File: src/rtl/code_lock_ctrl.sv
// Keypad code lock: collects CODE_LEN digits, checks against the stored code,
// drives unlock/alarm, locks out after MAX_FAIL misses, allows code change while open.
module code_lock_ctrl #(
    parameter int                    CODE_LEN     = 4,
    parameter logic [4*CODE_LEN-1:0] DEFAULT_CODE = 16'h1234,
    parameter int                    MAX_FAIL     = 3,
    parameter int                    UNLOCK_CYC   = 1000,
    parameter int                    LOCKOUT_CYC  = 2000,
    parameter int                    TIMEOUT_CYC  = 5000
) (
    input  logic       clk,
    input  logic       rst_n,
    input  logic       key_flag,
    input  logic [3:0] key_value,
    output logic       unlock,
    output logic       alarm,
    output logic       err,
    output logic       ok,
    output logic [2:0] digit_cnt
);

    localparam int BW    = 4 * CODE_LEN;
    localparam int CW    = $clog2(CODE_LEN + 1);
    localparam int FW    = $clog2(MAX_FAIL + 1);
    localparam int MAX_UL = (UNLOCK_CYC > LOCKOUT_CYC) ? UNLOCK_CYC : LOCKOUT_CYC;
    localparam int MAXC  = (MAX_UL > TIMEOUT_CYC) ? MAX_UL : TIMEOUT_CYC;
    localparam int TW    = $clog2(MAXC + 1);

    // Timer counts down to zero; expiry is the edge on which it reads zero.
    localparam logic [TW-1:0] UNL_LD = TW'(UNLOCK_CYC - 1);
    localparam logic [TW-1:0] LCK_LD = TW'(LOCKOUT_CYC - 1);
    localparam logic [TW-1:0] TO_LD  = TW'(TIMEOUT_CYC - 1);
    localparam logic [CW-1:0] FULL   = CW'(CODE_LEN);
    localparam logic [FW-1:0] FMAX   = FW'(MAX_FAIL);

    typedef enum logic [2:0] {
        S_IDLE, S_ENTRY, S_CHECK, S_OPEN, S_SET, S_LOCKOUT
    } state_t;

    state_t         state_q, state_d;
    logic [BW-1:0]  buf_q, buf_d;
    logic [BW-1:0]  code_q, code_d;
    logic [CW-1:0]  cnt_q, cnt_d;
    logic [FW-1:0]  fail_q, fail_d;
    logic [TW-1:0]  tmr_q, tmr_d;
    logic           unlock_q, unlock_d;
    logic           alarm_q, alarm_d;
    logic           err_q, err_d;
    logic           ok_q, ok_d;

    logic           key_ok, is_digit, is_clr, is_ent;
    logic [BW-1:0]  buf_shift;
    logic [FW-1:0]  fail_inc;

    assign key_ok    = key_flag && (key_value <= 4'd11);
    assign is_digit  = key_flag && (key_value <= 4'd9);
    assign is_clr    = key_flag && (key_value == 4'd10);
    assign is_ent    = key_flag && (key_value == 4'd11);
    assign buf_shift = (buf_q << 4) | BW'(key_value);
    assign fail_inc  = fail_q + 1'b1;

    always_comb begin
        state_d  = state_q;
        buf_d    = buf_q;
        code_d   = code_q;
        cnt_d    = cnt_q;
        fail_d   = fail_q;
        tmr_d    = tmr_q;
        unlock_d = unlock_q;
        alarm_d  = alarm_q;
        err_d    = 1'b0;
        ok_d     = 1'b0;

        case (state_q)
            S_IDLE: begin
                if (is_digit) begin
                    buf_d   = buf_shift;
                    cnt_d   = CW'(1);
                    tmr_d   = TO_LD;
                    state_d = S_ENTRY;
                end
            end

            // ENTRY and SET share digit collection and the idle timeout;
            // a key arriving on the timeout edge takes priority.
            S_ENTRY, S_SET: begin
                if (key_ok) begin
                    tmr_d = TO_LD;
                    if (is_digit) begin
                        if (cnt_q < FULL) begin
                            buf_d = buf_shift;
                            cnt_d = cnt_q + 1'b1;
                        end
                    end else if (is_clr) begin
                        buf_d    = '0;
                        cnt_d    = '0;
                        unlock_d = 1'b0;
                        state_d  = S_IDLE;
                    end else if (state_q == S_ENTRY) begin
                        state_d = S_CHECK;
                    end else if (cnt_q == FULL) begin
                        code_d   = buf_q;
                        ok_d     = 1'b1;
                        unlock_d = 1'b0;
                        buf_d    = '0;
                        cnt_d    = '0;
                        state_d  = S_IDLE;
                    end else begin
                        err_d = 1'b1;
                        buf_d = '0;
                        cnt_d = '0;
                    end
                end else if (tmr_q == '0) begin
                    buf_d    = '0;
                    cnt_d    = '0;
                    unlock_d = 1'b0;
                    state_d  = S_IDLE;
                end else begin
                    tmr_d = tmr_q - 1'b1;
                end
            end

            S_CHECK: begin
                buf_d = '0;
                cnt_d = '0;
                if (cnt_q == FULL && buf_q == code_q) begin
                    fail_d   = '0;
                    unlock_d = 1'b1;
                    tmr_d    = UNL_LD;
                    state_d  = S_OPEN;
                end else begin
                    err_d  = 1'b1;
                    fail_d = fail_inc;
                    if (fail_inc == FMAX) begin
                        alarm_d = 1'b1;
                        tmr_d   = LCK_LD;
                        state_d = S_LOCKOUT;
                    end else begin
                        state_d = S_IDLE;
                    end
                end
            end

            // Expiry beats a key on the same edge.
            S_OPEN: begin
                if (tmr_q == '0) begin
                    unlock_d = 1'b0;
                    state_d  = S_IDLE;
                end else if (is_clr) begin
                    unlock_d = 1'b0;
                    state_d  = S_IDLE;
                end else if (is_ent) begin
                    tmr_d   = TO_LD;
                    state_d = S_SET;
                end else begin
                    tmr_d = tmr_q - 1'b1;
                end
            end

            S_LOCKOUT: begin
                if (tmr_q == '0) begin
                    alarm_d = 1'b0;
                    fail_d  = '0;
                    state_d = S_IDLE;
                end else begin
                    tmr_d = tmr_q - 1'b1;
                end
            end

            default: begin
                state_d = S_IDLE;
            end
        endcase
    end

    always_ff @(posedge clk or negedge rst_n) begin
        if (!rst_n) begin
            state_q  <= S_IDLE;
            buf_q    <= '0;
            code_q   <= DEFAULT_CODE;
            cnt_q    <= '0;
            fail_q   <= '0;
            tmr_q    <= '0;
            unlock_q <= 1'b0;
            alarm_q  <= 1'b0;
            err_q    <= 1'b0;
            ok_q     <= 1'b0;
        end else begin
            state_q  <= state_d;
            buf_q    <= buf_d;
            code_q   <= code_d;
            cnt_q    <= cnt_d;
            fail_q   <= fail_d;
            tmr_q    <= tmr_d;
            unlock_q <= unlock_d;
            alarm_q  <= alarm_d;
            err_q    <= err_d;
            ok_q     <= ok_d;
        end
    end

    assign unlock    = unlock_q;
    assign alarm     = alarm_q;
    assign err       = err_q;
    assign ok        = ok_q;
    assign digit_cnt = 3'(cnt_q);

endmodule

File: config.mk
export PLATFORM = ihp-sg13g2
export DESIGN_NAME = code_lock_ctrl
export DESIGN_NICKNAME = d
export VERILOG_FILES = /design/src/rtl/code_lock_ctrl.sv
export SDC_FILE = /design/constraint.sdc
export NUM_CORES = 1
export LEC_CHECK = 0
export BUFFER_PORTS_ARGS = -buffer_cell sg13g2_buf_1
export CAP_MARGIN = 5
export CORE_MARGIN = 20
export CORE_UTILIZATION = 55
export CTS_CLUSTER_DIAMETER = 30
export DETAILED_ROUTE_END_ITERATION = 8
export PLACE_DENSITY = 0.74
export SLEW_MARGIN = 20
export SYNTH_ARGS = -nofsm -noshare
export SYNTH_HDL_FRONTEND = slang
export SYNTH_SLANG_ARGS = --single-unit
File: constraint.sdc
create_clock -name clk -period 1.4 [get_ports clk]
set_input_delay 0 -clock clk [delete_from_list [all_inputs] [get_ports clk]]
set_output_delay 0 -clock clk [all_outputs]
set_load 0.01 [all_outputs]
### Yosys cells after proc, flatten, opt, wreduce, memory -nomap -nowiden

Cells that the tools add are included.

| storage, ports and cells | value |
|---|---|
| output and inout port bits | 7 |
| memories kept | 0 |
| register bits after elaboration | 57 |
| bits of input ports | 7 |
| logic and storage cells | 132 |
| bits in writable memories | 0 |
| bits in latches | 0 |
| memory bits (read-only) | 0 |

| operators by class | value |
|---|---|
| divide/modulo/power cells | 0 |
| bitwise operators | 4 |
| reduce and logical (&&, ||, !) cells | 19 |
| equal/unequal tests | 27 |
| muxes and demuxes | 66 |
| shift operators | 0 |
| multiply operators | 0 |
| add/sub/neg operators | 3 |
| $lt $le $gt $ge | 3 |

Operators with widths:

| kind | count |
|---|---|
| two-way mux 16 bit | 7 |
| two-way mux 13 bit | 8 |
| one-hot mux 13 bit (5 select lines) | 1 |
| two-way mux 3 bit | 18 |
| one-hot mux 16 bit (3 select lines) | 1 |
| two-way mux 1 bit | 23 |
| == test 16 bit | 1 |
| != test 4 bit (second input constant) | 4 |
| OR 16 x 4 -> 16 bit | 1 |
| one-hot mux 3 bit (5 select lines) | 1 |
| != test 2 bit (second input constant) | 7 |
| logical NOT 13 bit | 1 |
| subtractor 13 x 1 -> 13 bit (second input constant) | 1 |
| != test 3 bit (second input constant) | 4 |
| != test 5 bit (second input constant) | 2 |
| AND reduction 5 bit | 2 |
| == test 3 bit (second input constant) | 3 |
| one-hot mux 3 bit (3 select lines) | 1 |
| == test 4 bit (second input constant) | 2 |
| less-or-equal comparator 4 bit (second input constant) | 2 |
| AND reduction 4 bit | 2 |
| AND reduction 7 bit | 1 |
| == test 3 x 2 -> 1 bit (second input constant) | 2 |
| AND reduction 6 bit | 1 |
| 17 further kinds | 26 |

### Depth between registers and ports, before layout

Gate-level depths: netlist (run 1).

| depth | value |
|---|---|
| word-level depth | 7 |
| gate-level depth with buffers | 9 |

### Worst setup path after synthesis (run 1)

Ideal clock, no wire load.

| timing | value |
|---|---|
| path kind | reg-to-reg |
| from | reg tmr_q[0] |
| to | reg tmr_q[11] |
| period minus slack after synthesis | 1.274 ns |
| path buffers | 2 |
| data arrival time | 1.152 ns |
| slack | 0.126 ns |
| stages on the path, launching flop included | 9 |
| path through | dfrbpq_1 -> nor3_2 -> and4_1 -> buf_8 -> a221oi_1 -> buf_4 -> or2_1 -> a221oi_1 -> o21ai_1 |

| between the ends | value |
|---|---|
| cells in the longest elaborated chain, start to end | 5 |
| elaborated cells between the ends (all ways) | 10 |
| classes of those cells | add/sub: 1; eq/ne: 1; mux: 6; reduce/logical: 2 |

Ends and longest elaborated chain:

| element | RTL line | source |
|---|---|---|
| start, declared | 45 | `logic [TW-1:0] tmr_q, tmr_d;` |
| start signal, assigned | 194 | `tmr_q <= tmr_d;` |
| subtractor 13 x 1 -> 13 bit | 119, 156, 166 |  |
| two-way mux 13 bit | 152 | `end else if (is_ent) begin` |
| two-way mux 13 bit | 149 | `end else if (is_clr) begin` |
| two-way mux 13 bit | 146 | `if (tmr_q == '0) begin` |
| one-hot mux 13 bit (5 select lines) | 74 | `case (state_q)` |

Several ways; a longest one is shown, not always the timed one. The select of a mux whose other input is x is not followed.
A chain may end at the register's enable or synchronous reset.

### Worst setup path after layout (run 1)

| timing | value |
|---|---|
| from | reg tmr_q[1] |
| to | reg tmr_q[4] |

The elaborated chain is that of the path after synthesis.

==> summary.md, run 1 <==
| Metric | Value |
|---|---|
| Outcome | finished, violations left |
| Failing checks | fanout limit |
| Start point of the worst hold path | key_value[2] |
| Crit path max fanout | 6 |
| Main area contributors after synthesis | dfrbpq_1 46%, o21ai_1 9.1%, nand2_1 5.7% |
| Vias in the first global route | 3234 |
| Post-detail-place hpwl | 8980 um |
| Max-cap viol count | 0 |
| Slew Limit Fails | 0 |
| FP Rows | 27 |
| Initial antenna violation count | 0 |
| Drc violations | 0 |
| Count leader, synth | o21ai_1 |
| All-Layer GR Usage | 0.0790 |
| Clock share of power | 0.186 |
| Top Ports | 14 |
| Sequential share of the synthesized area | 0.458 |
| Worst vdd ir | a little under 8000 uV |
| Place WS | -0.0251 ns |
| Hold Crit Class | in -> reg |
| Nets | 508 |
| Synth unique cells | 31 |
| Longest Clk Path Bufs | 2 |
| Clock root buffer | buf_4 |
| Initial Util | 0.569 |
| Layout cell share with drive strength beyond 1 | 0.123 |
| Post-DRT Antenna Nets | 0 |
| CTS clk-pin slew, worst paths | around 0.030 ns |
| Core Box Area | 0.0107 sq mm |
| Fin worst setup slack | 0.0401 ns |
| Clock Sinks | 57 |
| Final period util | 0.971 |
| CTS tree | done |
| Setup Skew | between 0.003 and 0.004 ns |
| Via density | roughly 6.6 |
| Gate power share | 0.381 |
| Final GP Congestion | 0.471 |
| H-tree Lvls | 4 |
| Synth Flop Type | dfrbpq_1 |
| Avg Synthesized Cell Area | 15.0 sq um |
| Synthesis Warnings | 1 |
| WL/cell | between 20 and 25 um |
| Crit Reg-Reg Endpoint | tmr_q[4] |
| Critical path capture point type | flop |
| Area grow syn2layout | 18.3% |
| WL final | about 12000 um |
| Pins over their fanout limit | 1 |
| Top cell type's share of synthesized area | 0.458 |
| CTS Buf Count | 17 |
| Area leader, netlist | dfrbpq_1 |
| Tap cells | 0 |
| Post-Route Utilization | 0.673 |
| Worst Max-Slew Pin Slew | 0.324 ns |
| Gr ovfl total | 0 |
| First-pass GRT wire length | around 19000 um |
| Post-synthesis cell area | 0.00610 sq mm |
| Switching power | 0.00232 W |
| # diodes | 0 |
| Leakage | 264 nW |
| Syn Inst Count | between 400 and 500 |
| Synth Register Bits | 57 |
| Final Setup Violations | 0 |
| Hold Path Sink | buf_q[2] |
| Worst EP arrival | 1.57 ns |
| Fraction of power spent switching nets | 0.318 |
| Largest net degree at the start of global routing | 17 |
| Peak Freq | between 0.7 and 0.8 GHz |
| Die X | around 150 um |
| Die ar. | 0.0211 sq mm |
| Clock latency on the worst-skew pair | around 0.33 ns |
| Reg2Reg Launch Point | tmr_q[1] |
| TNS Setup | 0 ns |
| Flop pwr share | 0.433 |
| R2R setup slack | 0.04 ns |
| Worst EP required | 1.61 ns |
| Die height | 145 um |
| PD cells | 1010 mW/mm^2 |
| Worst r2r path cells | 8 |
| I/O Buffers | 13 |
| Syn_nets | 415 |
| Drt pass-1 iters | 4 |
| Final Hold Viols | 0 |
| Fin crit period | 1.36 ns |
| Crit Path Category | reg -> reg |
| Internal | 0.00498 W |
| Crit path launch type | flop |
| Starting DRT DRC Count | roughly 230 |
| Top post-synthesis cells by count | 61 x o21ai_1, 57 x dfrbpq_1, 48 x nand2_1 |
| Max-slew headroom | 0.871 |
| Via count | 3348 |
| WHS Path Cells | 4 |
==> kinds of logic after synthesis <==
logic type,count (synthesis),synth area share
XOR/XNOR,16,0.0381
multiplexers,2,0.00595
buffers and inverters,49,0.0613
flip-flops,57,0.458
AND/OR/NAND/NOR,172,0.247
AO/OA/AOI/OAI,112,0.190
==> power by group through the flow <==
| stage | combinational [W] | sequential (W) | clock (W) |
|---|---|---|---|
| detailed placement | 0.00257 | 0.00315 | 0 |
| CTS | 0.00262 | 0.00313 | 0.00138 |
| global placement | 0.00251 | 0.00313 | 0 |
| floorplan | 0.00180 | 0.00310 | 0 |
| global route | 0.00304 | 0.00321 | 0.00145 |
| finish | 0.00278 | 0.00317 | 0.00136 |
==> stage by stage <==
stage | instance area (sq um) | hold slack [ns] | cells | total power, W
floorplan | 6100 | 0.0970 | 408 | 0.00490
global placement | 6560 | 0.226 | 465 | 0.00564
detailed placement | 6560 | 0.229 | 465 | 0.00572
CTS | 7070 | 0.0251 | 495 | 0.00713
global route | 7220 | 0.0499 | 506 | 0.00770
finish | 7220 | 0.0388 | 506 | 0.00731
==> cell type report <==
type                    count  area [sq um]
repair buffers             97           862
clock inverters             7          38.1
fillers                   526          3510
multi-input cells         302          2980
flip-flops and latches     57          2810
clock buffers              17           392
inverters                  26           142
==> metal layers <==
| metal | global-route usage | vias up | wire length (um) |
|---|---|---|---|
| Metal4 | 0.00282 | 2 | 796 |
| Metal2 | 0.209 | 1522 | 6260 |
| Metal1 | - | 1661 | - |
| Metal5 | 0 | - | 28 |
| Metal3 | 0.116 | 163 | 5140 |
==> flip-flops by register name (all words and copies together), names as in the netlist <==
signal,count
alarm,1
buf_q,16
code_q,16
digit_cnt,3
err,1
fail_q,2
ok,1
state_q,3
tmr_q,13
unlock,1
==> worst max-delay path, cell delays in order, from the launching register on <==
cell      delay [ns]
dfrbpq_1        0.21
nor3_2          0.13
and4_2          0.24
a221oi_1        0.13
buf_2           0.14
buf_1           0.08
o21ai_1         0.10
nand3_1         0.10
a21o_1          0.13
==> layout by cell type (no fill, tap or decap) <==
cell type,netlist,final
or3_1,1,1
a21oi_1,16,14
a21o_1,18,18
buf_4,3,5
nand2_1,48,45
a21oi_2,0,2
dfrbpq_2,0,9
mux2_1,2,2
and4_2,0,1
nand2_2,0,3
nand4_1,7,7
buf_1,12,70
xnor2_1,11,11
or4_1,2,2
and2_1,11,10
nor2_1,25,24
buf_2,6,15
nor3_2,2,4
nor4_1,3,3
o21ai_1,61,61
a22oi_1,4,4
xor2_1,5,5
nand3b_1,1,1
dlygate4sd3_1,0,4
nor2_2,0,1
nor3_1,7,5
and3_1,3,3
or2_1,4,4
nor4_2,1,1
nor2b_1,5,5
nand3_1,37,37
a221oi_1,13,13
nand2b_1,14,14
buf_8,2,20
dfrbpq_1,57,48
and2_2,0,1
inv_1,26,33
==> how the worst max path moves through the flow <==
| stage | end | start | cells past startpoint |
|---|---|---|---|
| floorplan | tmr_q[11] | tmr_q[0] | 8 |
| global placement | tmr_q[6] | code_q[2] | 7 |
| detailed placement | tmr_q[2] | code_q[2] | 7 |
| CTS | tmr_q[2] | tmr_q[6] | 8 |
| global route | tmr_q[4] | state_q[2] | 9 |
| finish | tmr_q[4] | tmr_q[1] | 8 |
==> what timing repair did <==
action / 4_1_cts / 5_1_grt
setup buffers: 2 / 11
endpoints found under the hold margin: 4 / 0
gates resized for setup: 0 / 24
endpoints found under the setup margin: 8 / 32
hold buffers: 4 / 0
pin swaps: 1 / 24
Power figures use the tool's default switching activity.
==> run 2, diff against run 1 <==
- CTS_BUF_LIST: unset -> sg13g2_buf_16
==> summary.md, run 2 (synthesis gave the netlist of run 1 again) <==
| Metric | Value |
|---|---|
| Final period util | 0.960 |
| Critical path capture point type | flop |
| Crit Path Category | reg -> reg |
| Post-DRT Antenna Nets | 0 |
| I/O Buffers | 13 |
| Nets | 510 |
| Worst EP required | 1.50 ns |
| Leakage | 257 nW |
| Final GP Congestion | approximately 0.47 |
| Die X | 145 um |
| H-tree Lvls | 4 |
| Layout cell share with drive strength beyond 1 | 0.106 |
| Worst EP arrival | 1.44 ns |
| Clock latency on the worst-skew pair | roughly 0.21 ns |
| Gate power share | 0.336 |
| # diodes | 0 |
| First-pass GRT wire length | 19300 um |
| Outcome | finished, violations left |
| Worst r2r path cells | 8 |
| Tap cells | 0 |
| Fin worst setup slack | 0.0565 ns |
| Top Ports | 14 |
| Starting DRT DRC Count | 200 |
| Most frequent cells in the layout | 76 x buf_1, 61 x o21ai_1, 53 x dfrbpq_1 |
| Fraction of power spent switching nets | 0.295 |
| Crit Reg-Reg Endpoint | tmr_q[4] |
| Via count | 3335 |
| Peak Freq | approximately 0.74 GHz |
| Area grow syn2layout | 23.8% |
| Reg2Reg Launch Point | tmr_q[1] |
| Via density | 6.56 |
| Hold Crit Class | in -> async |
| Initial antenna violation count | 0 |
| Power, Total | 0.00834 W |
| Flop pwr share | 0.378 |
| Fin crit period | 1.34 ns |
| Most common cell after layout, fill and taps aside | buf_1 |
| PD cells | about 1100 mW/mm^2 |
| Initial Util | 0.569 |
| Drc violations | 0 |
| Core Box Area | 0.0107 sq mm |
| Final Hold Viols | 0 |
| Worst vdd ir | 11200 uV |
| WL Metal2 | 6400 um |
| Max-cap viol count | 0 |
| Max-slew headroom | 0.875 |
| Regs by FF count | buf_q (16), code_q (16), tmr_q (13) |
| Final Setup Violations | 0 |
| Failing checks | fanout limit |
| Clock share of power | 0.285 |
| Worst Max-Slew Pin Slew | 0.314 ns |
| Drt pass-1 iters | 4 |
| Post-detail-place hpwl | approximately 9000 um |
| Routed wl Metal4 | 703 um |
| Pins over their fanout limit | 1 |
| TNS Setup | 0 ns |
| Die height | 145 um |
| Clock root buffer | buf_16 |
| Slew Limit Fails | 0 |
| Crit path max fanout | 6 |
| Gr ovfl total | 0 |
| Internal | 0.00588 W |
| CTS clk-pin slew, worst paths | roughly 0.02 ns |
| CTS tree | done |
| RSZ-0062 raised after global routing | yes |
| Vias in the first global route | approximately 3200 |
| Post-Route Utilization | 0.704 |
| Switching power | 0.00246 W |
| Longest Clk Path Bufs | 2 |
| CTS Buf Count | 17 |
| Largest net degree at the start of global routing | 17 |
| Metal3 Wirelength | 5080 um |
| Clock Sinks | 57 |
| All-Layer GR Usage | 0.0787 |
| Place WS | -0.0251 ns |
| Crit path launch type | flop |
| R2R setup slack | 0.06 ns |
| WL final | 12200 um |
| Setup Skew | 0.00612 ns |
| FP Rows | 27 |
| Filler cell count | 478 |
| Die ar. | 0.0211 sq mm |
| WL/cell | between 20 and 25 um |
==> run 2: what timing repair did <==
item | 4_1_cts | 5_1_grt
setup buffers | 2 | 18
pin swaps | 3 | 30
hold buffers | 0 | 0
resized for setup | 0 | 16
setup endpoints to repair | 8 | 32
==> run 2: worst max-delay path by stage <==
stage | from | to | slack (ns) | depth (start not counted)
floorplan | tmr_q[0] | tmr_q[11] | 0.13 | 8
global placement | code_q[2] | tmr_q[6] | 0.02 | 7
detailed placement | code_q[2] | tmr_q[2] | -0.03 | 7
CTS | code_q[2] | tmr_q[3] | 0.002 | 8
global route | buf_q[9] | tmr_q[9] | -0.03 | 7
finish | tmr_q[1] | tmr_q[4] | 0.06 | 8
==> run 2: routing by layer <==
layer   share of wire  global-route usage
Metal2           0.52               0.209
Metal3           0.42               0.116
Metal4          0.058             0.00130
Metal5         0.0022                   0
==> run 2: cell type report <==
| class | count | area, sq um | area share |
|---|---|---|---|
| clock buffer | 17 | 771 | 0.102 |
| clock inverter | 7 | 38.1 | 0.00504 |
| inverter | 26 | 142 | 0.0187 |
| multi-input combinational | 302 | 2970 | 0.393 |
| sequential | 57 | 2800 | 0.370 |
| timing repair buffer | 99 | 840 | 0.111 |
==> run 2: stage by stage <==
stage               cells  area, sq um  hold WS [ns]
finish                508         7560        0.0115
global route          508         7560        0.0129
CTS                   491         7380        0.0127
detailed placement    465         6560         0.229
global placement      465         6560         0.226
floorplan             408         6100        0.0970
==> run 2: worst max-delay path, cell delays in order (launching register included) <==
cell,delay (ns)
dfrbpq_2,0.19
nor3_2,0.12
and4_2,0.25
a221oi_1,0.13
buf_2,0.14
buf_1,0.08
o21ai_1,0.08
nand3_1,0.11
a21o_1,0.13
==> run 2: power groups by stage <==
stage | logic (W) | clock network [W] | registers [W]
2_1_floorplan | 0.00180 | 0 | 0.00310
3_3_place_gp | 0.00251 | 0 | 0.00313
3_5_place_dp | 0.00257 | 0 | 0.00315
4_1_cts | 0.00262 | 0.00240 | 0.00314
5_1_grt | 0.00307 | 0.00247 | 0.00320
6_report | 0.00281 | 0.00238 | 0.00316
==> run 3, diff against run 2 <==
- ABC_CLOCK_PERIOD_IN_PS: unset -> 1400
- PLACE_DENSITY: 0.74 -> 0.79
==> summary.md, run 3 (synthesis gave the netlist of run 1 again) <==
| Metric | Value |
|---|---|
| Max stage delay on crit path | ~0.23 ns |
| Worst Max-Slew Pin Slew | about 0.25 ns |
| Metal3 Wirelength | about 5500 um |
| Final period util | 0.993 |
| Clock share of power | 0.292 |
| First-pass GRT wire length | approximately 20000 um |
| Die height | 145 um |
| Switching power | 0.00249 W |
| Peak Freq | 0.719 GHz |
| Area grow syn2layout | 22.8% |
| Max-slew headroom | 0.902 |
| Crit path max fanout | 8 |
| Final Hold Viols | 0 |
| Drt pass-1 iters | 4 |
| Fin worst setup slack | approximately 0.0095 ns |
| Hold Crit Class | in -> reg |
| Most common cell after layout, fill and taps aside | buf_1 |
| Worst vdd ir | 13800 uV |
| CTS tree | done |
| R2R setup slack | 0.01 ns |
| Initial Util | 0.569 |
| Final Setup Violations | 0 |
| Longest Clk Path Bufs | 2 |
| CTS Buf Count | 17 |
| Levels on crit path | 7 |
| Critical path capture point type | flop |
| Setup Skew | 0.00500 ns |
| Routed wl Metal4 | 629 um |
| Largest net degree at the start of global routing | 17 |
| Vias in the first global route | around 3200 |
| Nets | around 500 |
| Die X | 145 um |
| Crit Path Category | reg -> reg |
| PD cells | 1100 mW/mm^2 |
| Outcome | finished, violations left |
| Setup crit start | buf_q[8] |
| Filler cell count | 511 |
| I/O Buffers | 13 |
| Via density | between 6 and 7 |
| Layout cell share with drive strength beyond 1 | 0.106 |
| All-Layer GR Usage | 0.0829 |
| WL/cell | 25.3 um |
| Max-cap viol count | 0 |
| Starting DRT DRC Count | 270 |
| H-tree Lvls | 4 |
| Place WS | -0.00236 ns |
| Die ar. | ~0.021 sq mm |
| Hold Buf Count CTS | 0 |
| Worst r2r path cells | 7 |
| Fin crit period | 1.39 ns |
| Reg2Reg Launch Point | buf_q[8] |
| Delay-heaviest family, CP | simple AND/OR/NAND/NOR gates |
| Post-detail-place hpwl | 9080 um |
| RSZ-0062 raised after global routing | yes |
| FP Rows | 27 |
| Max layer used | Metal4 |
| Initial antenna violation count | 0 |
| Slew Limit Fails | 0 |
| Final GP Congestion | 0.503 |
| Gate power share | 0.328 |
| Pins over their fanout limit | 1 |
| Post-DRT Antenna Nets | 0 |
| Regs by FF count | buf_q (16), code_q (16), tmr_q (13) |
| Clock root buffer | buf_16 |
| Top Ports | 14 |
| Worst EP required | ~1.5 ns |
| WL Metal2 | 6560 um |
| Slowest CP cell | or4_1 |
| Internal | around 0.0058 W |
| WP buf/inv | 1 |
| Clock latency on the worst-skew pair | between 0.2 and 0.25 ns |
| Crit path launch type | flop |
| Tap cells | 0 |
| Worst EP arrival | 1.48 ns |
| Start point of the worst hold path | key_value[1] |
| WL final | ~13000 um |
| # diodes | 0 |
| Failing checks | fanout limit |
| Core Box Area | roughly 0.011 sq mm |
| Via count | 3336 |
| CTS clk-pin slew, worst paths | 0.02 ns |
| TNS Setup | 0 ns |
| Drc violations | 0 |
| Fraction of power spent switching nets | 0.300 |
| Gr ovfl total | 0 |
| Cells along the critical path | xnor2_1 -> nand4_1 -> or4_1 -> o21ai_1 -> buf_4 -> nand3_1 -> a21o_1 |
| Leakage | 255 nW |
| WHS Path Cells | 3 |
| Clock Sinks | 57 |
| Most frequent cells in the layout | 71 x buf_1, 61 x o21ai_1, 53 x dfrbpq_1 |
| Flop pwr share | 0.380 |
run 3: power groups by stage:
stage                     combinational, W  clock [W]  sequential, W
after floorplan                    0.00180          0        0.00310
after global placement             0.00243          0        0.00312
after global routing               0.00296    0.00251        0.00318
after CTS                          0.00256    0.00243        0.00314
final                              0.00272    0.00242        0.00314
after detailed placement           0.00248          0        0.00315
run 3: cell type report:
type | count | area, sq um | area share
clock inverters | 7 | 38.1 | 0.00509
repair buffers | 93 | 775 | 0.103
multi-input cells | 302 | 2970 | 0.396
clock buffers | 17 | 771 | 0.103
flip-flops and latches | 57 | 2800 | 0.374
inverters | 26 | 142 | 0.0189
run 3: path summary, 6_finish.rpt:
kind | endpoint
max | tmr_q[6]
min | buf_q[1]
max reg2reg | tmr_q[6]
min reg2reg | alarm
max in group asynchronous | tmr_q[5]
min in group asynchronous | digit_cnt[1]
run 3: worst register-to-register path, stage by stage (launching register included):
cell and delay [ns]:
dfrbpq_1 0.20, xnor2_1 0.13, nand4_1 0.16, or4_1 0.23, o21ai_1 0.17, buf_4 0.18, nand3_1 0.09, a21o_1 0.12
run 3: layer usage:
layer | track usage | vias up
Metal5 | 0 | -
Metal2 | 0.220 | 1559
Metal3 | 0.123 | 121
Metal1 | - | 1656
Metal4 | 0 | 0
run 3: metrics by stage:
step	hold slack, ns	std cells	utilization	total power [W]	cell area, sq um
after CTS	0.0194	491	0.686	0.00812	7360
after detailed placement	0.236	464	0.608	0.00563	6520
final	0.0345	502	0.698	0.00828	7490
after global routing	0.0488	502	0.698	0.00865	7490
after floorplan	0.0970	408	-	0.00490	6100
after global placement	0.237	464	0.608	0.00555	6520
run 3: timing repair:
item,CTS,global route
resized for setup,3,18
gates cloned,0,0
pin swaps,8,28
setup endpoints to repair,8,35
setup buffers,3,11
